The PDK used here is IHP SG13G2 with a modified .lib file: the timing, capacitance and power values were changed, while the .lef, .gds and wire RC files are unchanged. All results below are for the modified .lib, and differ from what the original PDK gives.

`src/rtl/pipeline_stall_controller_pkg.sv`:
```
// Shared types for the pipeline stall controller and the hazard unit that feeds it.
package pipe_ctrl_pkg;

  localparam int unsigned STALL_W_DEF = 2;

  typedef logic [STALL_W_DEF-1:0] stall_req_t;

  typedef enum logic {
    RUN   = 1'b0,
    STALL = 1'b1
  } state_t;

endpackage

```
`src/rtl/pipeline_stall_controller_if.sv`:
```
// Hazard-unit request / pipeline-enable bundle; master drives requests, slave is the controller.
interface pipeline_stall_controller_if
  import pipe_ctrl_pkg::*;
#(
  parameter int unsigned CNT_W   = 32,
  parameter int unsigned STALL_W = STALL_W_DEF
);
  logic [STALL_W-1:0] hz_stall;
  logic               hz_flush;
  logic               mem_busy;
  logic               PC_Write;
  logic               IFID_Write;
  logic               IFID_Flush;
  logic               IDEX_Bubble;
  logic               Pipe_Freeze;
  logic               stall_active;
  logic [CNT_W-1:0]   stall_cycles;
  logic [CNT_W-1:0]   flush_count;
  logic [CNT_W-1:0]   freeze_cycles;

  modport master (
    output hz_stall, hz_flush, mem_busy,
    input  PC_Write, IFID_Write, IFID_Flush, IDEX_Bubble, Pipe_Freeze,
    input  stall_active, stall_cycles, flush_count, freeze_cycles
  );

  modport slave (
    input  hz_stall, hz_flush, mem_busy,
    output PC_Write, IFID_Write, IFID_Flush, IDEX_Bubble, Pipe_Freeze,
    output stall_active, stall_cycles, flush_count, freeze_cycles
  );
endinterface

```
`src/rtl/pipeline_stall_controller_sat_counter.sv`:
```
// Saturating up-counter with synchronous active-high clear.
module sat_counter #(
  parameter int unsigned CNT_W = 32
) (
  input  logic             clk,
  input  logic             rst,
  input  logic             inc,
  output logic [CNT_W-1:0] count
);
  always_ff @(posedge clk) begin
    if (rst) begin
      count <= '0;
    end else if (inc && (count != '1)) begin
      count <= count + 1'b1;
    end
  end
endmodule

```
`src/rtl/pipeline_stall_controller.sv`:
```
// Turns one-cycle hazard requests into held stall / flush / freeze enables for the 5-stage pipe.
module pipeline_stall_controller
  import pipe_ctrl_pkg::*;
#(
  parameter int unsigned CNT_W   = 32,
  parameter int unsigned STALL_W = STALL_W_DEF
) (
  input  logic                        clk,
  input  logic                        rst,
  pipeline_stall_controller_if.slave  bus
);
  state_t             state, state_n;
  logic [STALL_W-1:0] rem, rem_n;
  logic               inc_stall, inc_flush, inc_freeze;

  always_ff @(posedge clk) begin
    if (rst) begin
      state <= RUN;
      rem   <= '0;
    end else begin
      state <= state_n;
      rem   <= rem_n;
    end
  end

  always_comb begin
    state_n          = state;
    rem_n            = rem;
    inc_stall        = 1'b0;
    inc_flush        = 1'b0;
    inc_freeze       = 1'b0;
    bus.PC_Write     = 1'b1;
    bus.IFID_Write   = 1'b1;
    bus.IFID_Flush   = 1'b0;
    bus.IDEX_Bubble  = 1'b0;
    bus.Pipe_Freeze  = 1'b0;
    bus.stall_active = 1'b0;

    if (rst) begin
      bus.PC_Write    = 1'b0;
      bus.IFID_Write  = 1'b0;
      bus.IDEX_Bubble = 1'b1;
    end else if (bus.mem_busy) begin
      // Whole pipe holds; the remaining stall count is preserved untouched.
      bus.Pipe_Freeze = 1'b1;
      bus.PC_Write    = 1'b0;
      bus.IFID_Write  = 1'b0;
      inc_freeze      = 1'b1;
    end else if (state == STALL) begin
      bus.PC_Write     = 1'b0;
      bus.IFID_Write   = 1'b0;
      bus.IDEX_Bubble  = 1'b1;
      bus.stall_active = 1'b1;
      inc_stall        = 1'b1;
      rem_n            = rem - 1'b1;
      if (rem == STALL_W'(1)) begin
        state_n = RUN;
      end
    end else if (bus.hz_stall != '0) begin
      // Stall starts this cycle; a coincident flush is dropped as its branch result is stale.
      bus.PC_Write     = 1'b0;
      bus.IFID_Write   = 1'b0;
      bus.IDEX_Bubble  = 1'b1;
      bus.stall_active = 1'b1;
      inc_stall        = 1'b1;
      if (bus.hz_stall > STALL_W'(1)) begin
        state_n = STALL;
        rem_n   = bus.hz_stall - 1'b1;
      end
    end else if (bus.hz_flush) begin
      bus.IFID_Flush = 1'b1;
      inc_flush      = 1'b1;
    end
  end

  sat_counter #(.CNT_W(CNT_W)) u_stall_cnt (
    .clk   (clk),
    .rst   (rst),
    .inc   (inc_stall),
    .count (bus.stall_cycles)
  );

  sat_counter #(.CNT_W(CNT_W)) u_flush_cnt (
    .clk   (clk),
    .rst   (rst),
    .inc   (inc_flush),
    .count (bus.flush_count)
  );

  sat_counter #(.CNT_W(CNT_W)) u_freeze_cnt (
    .clk   (clk),
    .rst   (rst),
    .inc   (inc_freeze),
    .count (bus.freeze_cycles)
  );
endmodule
```
`src/flat_wrapper.sv`:
```
// flat-port wrapper written by rule: the top's interface ports become plain ports
module pipeline_stall_controller_flat import pipe_ctrl_pkg::*;
#(
  parameter int unsigned CNT_W   = 32,
  parameter int unsigned STALL_W = STALL_W_DEF
)
  (clk, rst, bus_hz_stall, bus_hz_flush, bus_mem_busy, bus_PC_Write, bus_IFID_Write, bus_IFID_Flush, bus_IDEX_Bubble, bus_Pipe_Freeze, bus_stall_active, bus_stall_cycles, bus_flush_count, bus_freeze_cycles);
  pipeline_stall_controller_if #(.CNT_W(CNT_W), .STALL_W(STALL_W)) bus_i ();
  input  logic clk;
  input  logic rst;
  input wire logic [$bits(bus_i.hz_stall)-1:0] bus_hz_stall;
  input wire logic [$bits(bus_i.hz_flush)-1:0] bus_hz_flush;
  input wire logic [$bits(bus_i.mem_busy)-1:0] bus_mem_busy;
  output wire logic [$bits(bus_i.PC_Write)-1:0] bus_PC_Write;
  output wire logic [$bits(bus_i.IFID_Write)-1:0] bus_IFID_Write;
  output wire logic [$bits(bus_i.IFID_Flush)-1:0] bus_IFID_Flush;
  output wire logic [$bits(bus_i.IDEX_Bubble)-1:0] bus_IDEX_Bubble;
  output wire logic [$bits(bus_i.Pipe_Freeze)-1:0] bus_Pipe_Freeze;
  output wire logic [$bits(bus_i.stall_active)-1:0] bus_stall_active;
  output wire logic [$bits(bus_i.stall_cycles)-1:0] bus_stall_cycles;
  output wire logic [$bits(bus_i.flush_count)-1:0] bus_flush_count;
  output wire logic [$bits(bus_i.freeze_cycles)-1:0] bus_freeze_cycles;
  assign bus_i.hz_stall = bus_hz_stall;
  assign bus_i.hz_flush = bus_hz_flush;
  assign bus_i.mem_busy = bus_mem_busy;
  assign bus_PC_Write = bus_i.PC_Write;
  assign bus_IFID_Write = bus_i.IFID_Write;
  assign bus_IFID_Flush = bus_i.IFID_Flush;
  assign bus_IDEX_Bubble = bus_i.IDEX_Bubble;
  assign bus_Pipe_Freeze = bus_i.Pipe_Freeze;
  assign bus_stall_active = bus_i.stall_active;
  assign bus_stall_cycles = bus_i.stall_cycles;
  assign bus_flush_count = bus_i.flush_count;
  assign bus_freeze_cycles = bus_i.freeze_cycles;
  pipeline_stall_controller #(.CNT_W(CNT_W), .STALL_W(STALL_W)) u_core (.clk(clk), .rst(rst), .bus(bus_i));
endmodule
```
`config.mk`:
```
export PLATFORM = ihp-sg13g2
export DESIGN_NAME = pipeline_stall_controller_flat
export DESIGN_NICKNAME = d
export VERILOG_FILES = /design/src/rtl/pipeline_stall_controller_pkg.sv /design/src/rtl/pipeline_stall_controller_if.sv /design/src/rtl/pipeline_stall_controller_sat_counter.sv /design/src/rtl/pipeline_stall_controller.sv /design/src/flat_wrapper.sv
export SDC_FILE = /design/constraint.sdc
export NUM_CORES = 1
export LEC_CHECK = 0
export BUFFER_PORTS_ARGS = -buffer_cell sg13g2_buf_2
export CORE_UTILIZATION = 57
export CTS_CLUSTER_DIAMETER = 150
export DETAILED_ROUTE_END_ITERATION = 10
export LIB_FILES = /design/modified/sg13g2_stdcell_typ_1p20V_25C.lib
export PLACE_DENSITY = 0.82
export SYNTH_ARGS = -nofsm -noshare
export SYNTH_HDL_FRONTEND = slang
export SYNTH_SLANG_ARGS = --single-unit
```
`constraint.sdc`:
```
create_clock -name clk -period 2.76 [get_ports clk]
set_clock_uncertainty 0.15 [all_clocks]
set_input_delay 0.138 -clock clk [delete_from_list [all_inputs] [get_ports clk]]
set_output_delay 0.138 -clock clk [all_outputs]
set_load 0.02 [all_outputs]
```
`ihp-sg13g2_excerpts/config.mk`:
```
# Excerpt of ihp-sg13g2/config.mk
# A value set with ?= is a default, which the design's own settings replace.
export DONT_USE_CELLS += \
sg13g2_lgcp_1 \
sg13g2_sighold \
sg13g2_slgcp_1 \
sg13g2_dfrbp_2
export IO_PLACER_V ?= Metal2
export IO_PLACER_H ?= Metal3
export MIN_ROUTING_LAYER    ?= Metal2
export MAX_ROUTING_LAYER    ?= Metal5
```
`ihp-sg13g2_excerpts/tech.lef`:
```
# Excerpt of ihp-sg13g2/lef/sg13g2_tech.lef
LAYER Metal2
  TYPE ROUTING ;
  DIRECTION VERTICAL ;
  PITCH 0.48 ;
  WIDTH 0.20 ;
END Metal2
LAYER Metal3
  TYPE ROUTING ;
  DIRECTION HORIZONTAL ;
  PITCH 0.42 ;
  WIDTH 0.20 ;
END Metal3
LAYER Metal4
  TYPE ROUTING ;
  DIRECTION VERTICAL ;
  PITCH 0.48 ;
  WIDTH 0.20 ;
END Metal4
LAYER Metal5
  TYPE ROUTING ;
  DIRECTION HORIZONTAL ;
  PITCH 0.42 ;
  WIDTH 0.20 ;
END Metal5
# Excerpt of ihp-sg13g2/lef/sg13g2_stdcell.lef
SITE CoreSite
  CLASS CORE ;
  SIZE 0.48 BY 3.78 ;
END CoreSite
```
`ihp-sg13g2_excerpts/setRC.tcl`:
```
# Excerpt of ihp-sg13g2/setRC.tcl
# Resistance in kohm and capacitance in pF, per um of wire. Final timing uses extracted values instead.
set_layer_rc -layer Metal2 -resistance 2.53519E-03 -capacitance 1.69121E-04
set_layer_rc -layer Metal3 -resistance 1.54329E-03 -capacitance 1.82832E-04
set_layer_rc -layer Metal4 -resistance 6.31424E-04 -capacitance 1.66454E-04
set_layer_rc -layer Metal5 -resistance 6.84051E-04 -capacitance 8.57431E-05
set_wire_rc -signal -resistance 2.07259E-03 -capacitance 1.73072E-04
set_wire_rc -clock -resistance 2.48603E-03 -capacitance 1.44812E-04
```
`ihp-sg13g2_excerpts/modified/cells.lib`:
```
/* modified .lib (not the original values) */
/* Excerpt of the modified library that the flow read. Cells: for some kinds of gate, the type with
   the most total area after synthesis. Some cells of the worst setup path after layout are
   included. Some of that path's arcs have their delay table, with only the index points near the
   path's slews and loads. Further tables are examples, with their first few index points only.
   Other cells, attributes and tables are omitted. */
/* /design/modified/sg13g2_stdcell_typ_1p20V_25C.lib (modified) */
library (sg13g2_stdcell_typ_1p20V_25C) {
  delay_model : table_lookup;
  capacitive_load_unit (1,pf);
  leakage_power_unit : "1pW";
  time_unit : "1ns";
  voltage_unit : "1V";
  nom_voltage : 1.2;
  power_lut_template (POWER_7x7ds1) {
    variable_1 : input_transition_time;
    variable_2 : total_output_net_capacitance;
  }
  lu_table_template (TIMING_DELAY_7x7ds1) {
    variable_1 : input_net_transition;
    variable_2 : total_output_net_capacitance;
  }
  power_lut_template (passive_POWER_7x1ds1) {
    variable_1 : input_transition_time;
  }
  cell (sg13g2_a21oi_1) {
    area : 9.072;
    cell_leakage_power : 80.1339;
    pin (Y) {
      direction : "output";
      function : "!((A1*A2)+B1)";
      timing () {
        related_pin : "A2";
        timing_sense : negative_unate;
        timing_type : combinational;
        cell_fall (TIMING_DELAY_7x7ds1) {
          index_1 ("0.0186, 0.0966, 0.174");
          index_2 ("0.001, 0.0234");
          values ( \
            "0.0437264, 0.138243", \
            "0.0725252, 0.175583", \
            "0.0914559, 0.207923" \
          );
        }
      }
      internal_power () {
        related_pin : "B1";
        rise_power (POWER_7x7ds1) {
          index_1 ("0.0186, 0.0966, 0.174");
          index_2 ("0.001, 0.0234");
          values ( \
            "0.00337331, 0.00404636", \
            "0.0032839, 0.00367202", \
            "0.00351554, 0.00355687" \
          );
        }
      }
    }
    pin (A1) {
      direction : "input";
      capacitance : 0.00286322;
    }
    pin (A2) {
      direction : "input";
      capacitance : 0.00289702;
    }
    pin (B1) {
      direction : "input";
      capacitance : 0.00273438;
    }
  }
  cell (sg13g2_and4_1) {
    area : 14.5152;
    cell_leakage_power : 103.298;
    pin (X) {
      direction : "output";
      function : "(A*B*C*D)";
      timing () {
        related_pin : "A";
        timing_sense : positive_unate;
        timing_type : combinational;
        cell_rise (TIMING_DELAY_7x7ds1) {
          index_1 ("0.0186, 0.0966");
          index_2 ("0.001, 0.0234, 0.039");
          values ( \
            "0.169537, 0.293009, 0.360905", \
            "0.214351, 0.338845, 0.406621" \
          );
        }
      }
    }
    pin (A) {
      direction : "input";
      capacitance : 0.0020617;
    }
    pin (B) {
      direction : "input";
      capacitance : 0.00217134;
    }
    pin (C) {
      direction : "input";
      capacitance : 0.00216734;
    }
    pin (D) {
      direction : "input";
      capacitance : 0.00217426;
    }
  }
  cell (sg13g2_buf_1) {
    area : 7.2576;
    cell_leakage_power : 110.317;
    pin (X) {
      direction : "output";
      function : "A";
      timing () {
        related_pin : "A";
        timing_sense : positive_unate;
        timing_type : combinational;
        cell_rise (TIMING_DELAY_7x7ds1) {
          index_1 ("0.174, 0.3294, 0.6408");
          index_2 ("0.0234, 0.039, 0.0648");
          values ( \
            "0.213474, 0.267929, 0.357849", \
            "0.25338, 0.307732, 0.397246", \
            "0.31126, 0.365146, 0.454546" \
          );
        }
      }
    }
    pin (A) {
      direction : "input";
      capacitance : 0.00224076;
    }
  }
  cell (sg13g2_dfrbpq_1) {
    area : 48.9888;
    cell_leakage_power : 617.724;
    pin (Q) {
      direction : "output";
      function : "IQ";
      timing () {
        related_pin : "CLK";
        timing_sense : non_unate;
        timing_type : rising_edge;
        cell_rise (TIMING_DELAY_7x7ds1) {
          index_1 ("0.0186, 0.0966, 0.174");
          index_2 ("0.001, 0.0234, 0.039, 0.0648");
          values ( \
            "0.146933, 0.208263, 0.24898, 0.316537", \
            "0.18225, 0.24412, 0.284946, 0.352167", \
            "0.206379, 0.268135, 0.308951, 0.376162" \
          );
        }
      }
    }
    pin (CLK) {
      direction : "input";
      capacitance : 0.00276968;
      internal_power () {
        rise_power (passive_POWER_7x1ds1) {
          index_1 ("0.0186, 0.0966, 0.174");
          values ( \
            "0.0195528, 0.0188691, 0.0189158" \
          );
        }
      }
    }
    pin (D) {
      direction : "input";
      capacitance : 0.00141962;
    }
    pin (RESET_B) {
      direction : "input";
      capacitance : 0.00508666;
    }
    ff (IQ,IQN) {
      clear : "RESET_B'";
      clocked_on : "CLK";
      next_state : "D";
    }
  }
  cell (sg13g2_inv_1) {
    area : 5.4432;
    cell_leakage_power : 91.9847;
    pin (Y) {
      direction : "output";
      function : "!(A)";
      timing () {
        related_pin : "A";
        timing_sense : negative_unate;
        timing_type : combinational;
        cell_rise (TIMING_DELAY_7x7ds1) {
          index_1 ("0.0186, 0.0966");
          index_2 ("0.001, 0.0234");
          values ( \
            "0.0248833, 0.102725", \
            "0.0481984, 0.154129" \
          );
        }
      }
    }
    pin (A) {
      direction : "input";
      capacitance : 0.00349829;
    }
  }
  cell (sg13g2_mux2_1) {
    area : 18.144;
    cell_leakage_power : 285.753;
    pin (X) {
      direction : "output";
      function : "(!S*A0)+(S*A1)";
      timing () {
        related_pin : "A0";
        timing_sense : positive_unate;
        timing_type : combinational;
        cell_rise (TIMING_DELAY_7x7ds1) {
          index_1 ("0.0186, 0.0966");
          index_2 ("0.001, 0.0234");
          values ( \
            "0.0855388, 0.162", \
            "0.12399, 0.200812" \
          );
        }
      }
    }
    pin (A0) {
      direction : "input";
      capacitance : 0.00333666;
    }
    pin (A1) {
      direction : "input";
      capacitance : 0.00346153;
    }
    pin (S) {
      direction : "input";
      capacitance : 0.00606037;
    }
  }
  cell (sg13g2_nand3b_1) {
    area : 12.7008;
    pin (Y) {
      direction : "output";
      function : "!(!A_N*B*C)";
      timing () {
        related_pin : "A_N";
        timing_sense : positive_unate;
        timing_type : combinational;
        cell_rise (TIMING_DELAY_7x7ds1) {
          index_1 ("0.174, 0.3294, 0.6408");
          index_2 ("0.001, 0.0234, 0.039");
          values ( \
            "0.130404, 0.208547, 0.260355", \
            "0.166369, 0.246381, 0.297726", \
            "0.215076, 0.301001, 0.352084" \
          );
        }
      }
    }
    pin (A_N) {
      direction : "input";
      capacitance : 0.00222256;
    }
    pin (B) {
      direction : "input";
      capacitance : 0.00297309;
    }
    pin (C) {
      direction : "input";
      capacitance : 0.00298984;
    }
  }
  cell (sg13g2_nand4_1) {
    area : 10.8864;
    cell_leakage_power : 100.729;
    pin (Y) {
      direction : "output";
      function : "!(A*B*C*D)";
    }
    pin (A) {
      direction : "input";
      capacitance : 0.00287103;
    }
    pin (B) {
      direction : "input";
      capacitance : 0.00301034;
    }
    pin (C) {
      direction : "input";
      capacitance : 0.00302907;
    }
    pin (D) {
      direction : "input";
      capacitance : 0.00299934;
    }
  }
  cell (sg13g2_nor2_1) {
    area : 7.2576;
    cell_leakage_power : 82.0943;
    pin (Y) {
      direction : "output";
      function : "!(A+B)";
    }
    pin (A) {
      direction : "input";
      capacitance : 0.00322312;
    }
    pin (B) {
      direction : "input";
      capacitance : 0.0030942;
    }
  }
  cell (sg13g2_nor3_2) {
    area : 16.3296;
    pin (Y) {
      direction : "output";
      function : "!(A+B+C)";
      timing () {
        related_pin : "B";
        timing_sense : negative_unate;
        timing_type : combinational;
        cell_rise (TIMING_DELAY_7x7ds1) {
          index_1 ("0.0966, 0.174, 0.3294");
          index_2 ("0.001, 0.0468");
          values ( \
            "0.127618, 0.426838", \
            "0.148441, 0.464285", \
            "0.174198, 0.535787" \
          );
        }
      }
    }
    pin (A) {
      direction : "input";
      capacitance : 0.00610527;
    }
    pin (B) {
      direction : "input";
      capacitance : 0.00609691;
    }
    pin (C) {
      direction : "input";
      capacitance : 0.00590616;
    }
  }
  cell (sg13g2_o21ai_1) {
    area : 9.072;
    cell_leakage_power : 89.9144;
    pin (Y) {
      direction : "output";
      function : "!((A1+A2)*B1)";
      timing () {
        related_pin : "A1";
        timing_sense : negative_unate;
        timing_type : combinational;
        cell_rise (TIMING_DELAY_7x7ds1) {
          index_1 ("0.0186, 0.0966, 0.174");
          index_2 ("0.001, 0.0234");
          values ( \
            "0.0594889, 0.199028", \
            "0.08486, 0.227868", \
            "0.101357, 0.252551" \
          );
        }
      }
      internal_power () {
        related_pin : "B1";
        rise_power (POWER_7x7ds1) {
          index_1 ("0.0186, 0.0966, 0.174");
          index_2 ("0.001, 0.0234");
          values ( \
            "0.00191602, 0.00249704", \
            "0.0017425, 0.00223001", \
            "0.00191025, 0.00206635" \
          );
        }
      }
    }
    pin (A1) {
      direction : "input";
      capacitance : 0.00333783;
    }
    pin (A2) {
      direction : "input";
      capacitance : 0.00330719;
    }
    pin (B1) {
      direction : "input";
      capacitance : 0.00317753;
    }
  }
  cell (sg13g2_or3_1) {
    area : 12.7008;
    cell_leakage_power : 153.623;
    pin (X) {
      direction : "output";
      function : "(A+B+C)";
    }
    pin (A) {
      direction : "input";
      capacitance : 0.00243858;
    }
    pin (B) {
      direction : "input";
      capacitance : 0.00237597;
    }
    pin (C) {
      direction : "input";
      capacitance : 0.0022589;
    }
  }
  cell (sg13g2_or4_1) {
    area : 14.5152;
    pin (X) {
      direction : "output";
      function : "(A+B+C+D)";
      timing () {
        related_pin : "B";
        timing_sense : positive_unate;
        timing_type : combinational;
        cell_fall (TIMING_DELAY_7x7ds1) {
          index_1 ("0.174, 0.3294");
          index_2 ("0.001, 0.0234, 0.039");
          values ( \
            "0.343762, 0.476189, 0.539085", \
            "0.390164, 0.527038, 0.590913" \
          );
        }
      }
    }
    pin (A) {
      direction : "input";
      capacitance : 0.00243258;
    }
    pin (B) {
      direction : "input";
      capacitance : 0.00234732;
    }
    pin (C) {
      direction : "input";
      capacitance : 0.00231653;
    }
    pin (D) {
      direction : "input";
      capacitance : 0.00223935;
    }
  }
  cell (sg13g2_tiehi) {
    area : 7.2576;
    cell_leakage_power : 77.8086;
    pin (L_HI) {
      direction : "output";
      function : "1";
    }
  }
  cell (sg13g2_xnor2_1) {
    area : 14.5152;
    cell_leakage_power : 286.307;
    pin (Y) {
      direction : "output";
      function : "!(A^B)";
      timing () {
        related_pin : "A";
        timing_sense : non_unate;
        timing_type : combinational;
        cell_rise (TIMING_DELAY_7x7ds1) {
          index_1 ("0.0186, 0.0966");
          index_2 ("0.001, 0.0234");
          values ( \
            "0.0446048, 0.15286", \
            "0.067189, 0.179238" \
          );
        }
      }
    }
    pin (A) {
      direction : "input";
      capacitance : 0.00466609;
    }
    pin (B) {
      direction : "input";
      capacitance : 0.0042233;
    }
  }
}
```
(results with the modified .lib)
Cells and area after synthesis, for the excerpt's cell types

Cells by type:

| cell type                     | number | total area (um^2) |
|---|---|---|
| dfrbpq_1                      | 99     | 4,849.9 |
| a21oi_1                       | 57     | 517.1 |
| o21ai_1                       | 57     | 517.1 |
| mux2_1                        | 25     | 453.6 |
| nand4_1                       | 37     | 402.8 |
| nor2_1                        | 49     | 355.6 |
| and4_1                        | 23     | 333.8 |
| or3_1                         | 25     | 317.5 |
| buf_1                         | 32     | 232.2 |
| inv_1                         | 31     | 168.7 |
| nand3b_1                      | 6      | 76.2 |
| or4_1                         | 3      | 43.5 |
| nor3_2                        | 2      | 32.7 |
| xnor2_1                       | 2      | 29.0 |
| tiehi                         | 1      | 7.3 |
| types not in the excerpt (19) | 233    | 2,327.8 |
| all cells                     | 682    | 10,665.0 |

Cell delays on the worst setup path of the routed design

With extracted wires. A load is pins plus wire; the timer also models wire resistance, so a delay can differ from the table's value at that load.

Kind: register to register
Launch clock arrival: 0.4312 ns

Arc by arc:

| cell type     | arc    | transitions | input wire delay (ns) | input transition (ns) | fanout | output load (pF) | arc delay (ns) |
|---|---|---|---|---|---|---|---|
| dfrbpq_1      | CLK->Q | rise->rise  | 0.0000                | 0.0507                | 6      | 0.0272           | 0.2327 |
| nand4_1       | C->Y   | rise->fall  | 0.0005                | 0.1094                | 4      | 0.0187           | 0.3008 |
| or4_1         | B->X   | fall->fall  | 0.0002                | 0.2826                | 4      | 0.0278           | 0.5293 |
| nor3_2        | B->Y   | fall->rise  | 0.0003                | 0.1796                | 5      | 0.0232           | 0.3032 |
| buf_1         | A->X   | rise->rise  | 0.0004                | 0.2645                | 8      | 0.0336           | 0.2718 |
| nand3b_1      | A_N->Y | rise->rise  | 0.0006                | 0.1792                | 1      | 0.0061           | 0.1494 |
| a21oi_1       | A2->Y  | rise->fall  | 0.0001                | 0.0624                | 1      | 0.0020           | 0.0643 |
| dlygate4sd3_1 | A->X   | fall->fall  | 0.0000                | 0.0552                | 1      | 0.0038           | 0.4860 |

Arrival: 2.7709 ns
Required time: 2.9274 ns
Setup slack: 0.1565 ns

(results with the modified .lib)
==> flow_metrics.env <==
export IMPL_status="finished, violations left"
export IMPL_violations="max-fanout violations"
export IMPL_worst_pin_slew_ns=0.5734
export IMPL_metal3_length_mm=8.691
export IMPL_clk_pin_slew_ns=0.05
export IMPL_synth_top_area_cell="dfrbpq_1"
export IMPL_max_cap_viol_count=0
export IMPL_syn_cell_area_um2=10670
export IMPL_viasPerCell=6.024
export IMPL_max_stage_delay_ns=0.53
export IMPL_die_h_um=171.8
export IMPL_path_buf_inv=2
export IMPL_place_hpwl_mm=16.43
export IMPL_clk_latency_ns=0.43
export IMPL_yosysMostFrequentCell="dfrbpq_1"
export IMPL_num_rows=35
export IMPL_cts_resized_gates=0
export IMPL_ir_drop_uv=3639
export IMPL_metal2_length_mm=11.57
export IMPL_cts_tree="built"
export IMPL_yosys_warnings=1
export IMPL_synth_cell_types=34
export IMPL_grt_overflow_total=0
export IMPL_clockBufferDepth=2
export IMPL_tap_cells=0
export IMPL_endpoint_kind="flop"
export IMPL_worstHoldPathType="flop to flop"
export IMPL_drv_slew=0
export IMPL_h_tree_depth=4
export IMPL_critPathKind="flop to flop"
export IMPL_die_area_um2=29510
export IMPL_r2r_end="u_core.u_freeze_cnt.count[0]"
export IMPL_ff2ff_path_depth=7
export IMPL_n_antenna_cell=0
export IMPL_totalWireLength_mm=21.15
export IMPL_period_share=0.9433
export IMPL_fin_util=0.7109
export IMPL_initial_core_util=0.5913
export IMPL_syn_inst=682
export IMPL_finalHoldViolations=0
export IMPL_wl_per_cell_um=22.99
export IMPL_r2r_start="u_core.u_freeze_cnt.count[9]"
export IMPL_drt_initial_drc_count=353
export IMPL_synth_top_flop_cell="dfrbpq_1"
export IMPL_grt_antenna_before_repair=0
export IMPL_relSlewSlack=0.7713
export IMPL_synth_top_area_share=0.4547
export IMPL_wl_metal4_um=887
export IMPL_drc=0
export IMPL_fillers=848
export IMPL_path_max_fanout=8
export IMPL_cpMaxStageDelayCell="or4_1"
export IMPL_grt_usage=0.09615
export IMPL_ant_nets=0
export IMPL_worst_slack_ns=0.1565
export IMPL_critPathLaunchType="flop"
export IMPL_synthTopCellsByCount="99 x dfrbpq_1, 57 x a21oi_1, 57 x o21ai_1, 49 x nor2_1, 43 x nand2_1"
export IMPL_yosys_register_bits=99
export IMPL_power_density_nw_per_um2=350.8
export IMPL_cp_required_ns=2.93
export IMPL_drive_gt1_frac=0.1728
export IMPL_p_leak_nw=480.3
export IMPL_io_pins=108
export IMPL_layout_min_cycle_time_ns=2.604
export IMPL_setup_viol=0
export IMPL_core_um2=18040
export IMPL_syn_avg_cell_area_um2=15.64
export IMPL_via_count=5542
export IMPL_nNetsFinal=915
export IMPL_port_buffers=107
export IMPL_area_delta_synth_final_pct=20.21
export IMPL_whs_path_depth=2
export IMPL_die_w_um=171.8
export IMPL_postPlaceCellArea_um2=12200
export IMPL_arrival_ns=2.77
export IMPL_timing_fmax_mhz=384.1
export IMPL_grt_pass1_wl_mm=33.70
export IMPL_drv_fanout=1
export IMPL_hp_start="u_core.u_flush_cnt.count[22]"
export IMPL_synthTopCellsByArea="dfrbpq_1 45%, a21oi_1 4.8%, o21ai_1 4.8%"
export IMPL_cts_sinks=99
export IMPL_final_area_um2=12820
export IMPL_r2r_setup_slack_ns=0.16
export IMPL_first_pass_iters=5
export IMPL_cts_root_buffer="buf_4"
export IMPL_routabilityCongestion=0.5342
export IMPL_cp_cell_sequence="nand4_1, or4_1, nor3_2, buf_1, nand3b_1, a21oi_1, dlygate4sd3_1"
export IMPL_min_to="u_core.u_flush_cnt.count[22]"
export IMPL_cts_buffers=17
export IMPL_place_ws_ns=0.4686
export IMPL_yosysSeqAreaShare=0.4547
export IMPL_grt_start_max_net_pins=17
export IMPL_critPathTopFamily="simple AND/OR/NAND/NOR gates"
export IMPL_grt_pass1_vias=5474
-- what timing repair did --
action                     in CTS  in global routing
setup buffers                   0                  2
setup endpoints to repair       0                  1
hold buffers                    6                  0
hold endpoints to repair        9                  0
-- metal layers --
layer / global-route usage / share of wire / up-vias
Metal5: 0 / 0 / -
Metal4: 0.002308 / 0.042 / 0
Metal3: 0.1411 / 0.41 / 182
Metal2: 0.2536 / 0.55 / 2464
Metal1: - / - / 2896
-- registers in the layout (all words and copies together) (netlist names) --
name and flops:
u_core.u_stall_cnt.count 32, u_core.rem 2, u_core.u_flush_cnt.count 32, u_core.u_freeze_cnt.count 32, u_core.state 1
-- cell families (layout without fill, tap and decap cells) --
| logic type | Yosys count | in the layout | share of synthesized area |
|---|---|---|---|
| multiplexers | 25 | 25 | 0.04253 |
| buffers and inverters | 87 | 227 | 0.06482 |
| AND/OR/NAND/NOR | 341 | 341 | 0.3207 |
| AO/OA/AOI/OAI | 127 | 127 | 0.1138 |
| XOR/XNOR | 2 | 2 | 0.002722 |
| flip-flops | 99 | 99 | 0.4547 |
| other | 1 | 99 | 0.0006805 |
-- power breakdown --
part / switching [mW] / internal (mW)
logic: 0.0646 / 0.0336
clock network: 0.367 / 0.594
registers: 0.00523 / 3.43
total: 0.437 / 4.06
-- layout make-up --
cell class / instances / area [µm²] / area share
timing repair buffer: 165 / 1446 / 0.1128
clock buffer: 30 / 509.8 / 0.03977
tie: 99 / 718.5 / 0.05604
inverter: 32 / 179.6 / 0.01401
multi-input combinational: 495 / 5117 / 0.3991
sequential: 99 / 4850 / 0.3783
-- worst register-to-register path, stage by stage, from the launching register on --
cell and delay (ns):
dfrbpq_1 0.23, nand4_1 0.30, or4_1 0.53, nor3_2 0.30
buf_1 0.27, nand3b_1 0.15, a21oi_1 0.06, dlygate4sd3_1 0.49
-- stage by stage --
| stage | power, mW | hold slack (ns) | TNS [ns] | cells |
|---|---|---|---|---|
| 2_1_floorplan | 3.554 | 0.1421 | 0 | 780 |
| 3_3_place_gp | 3.574 | 0.1456 | 0 | 882 |
| 3_5_place_dp | 3.578 | 0.1535 | 0 | 882 |
| 4_1_cts | 4.511 | 0.1664 | 0 | 918 |
| 5_1_grt | 4.569 | 0.1807 | -0.02845 | 920 |
| 6_report | 4.497 | 0.1660 | 0 | 920 |
-- worst max path at each step --
stage | startpoint | end | slack, ns | cells after the start
detailed placement | u_core.u_freeze_cnt.count[9] | u_core.u_freeze_cnt.count[9] | 0.47 | 6
finish | u_core.u_freeze_cnt.count[9] | u_core.u_freeze_cnt.count[0] | 0.16 | 7
floorplan | u_core.u_freeze_cnt.count[0] | u_core.u_freeze_cnt.count[19] | 0.73 | 8
global route | u_core.u_freeze_cnt.count[9] | u_core.u_freeze_cnt.count[0] | -0.03 | 7
global placement | u_core.u_freeze_cnt.count[0] | u_core.u_freeze_cnt.count[1] | 0.56 | 6
CTS | u_core.u_freeze_cnt.count[9] | u_core.u_freeze_cnt.count[0] | 0.06 | 7
-- cell usage in the layout (no fill, tap or decap), types with 31 or more instances in the layout --
cell      count
nand2_1      43
o21ai_1      57
buf_1        52
dfrbpq_1     99
nand4_1      37
inv_1        31
tiehi        99
nor3_1       39
nor2_1       49
a21oi_1      57
buf_2       120
Power figures use the tool's default switching activity.
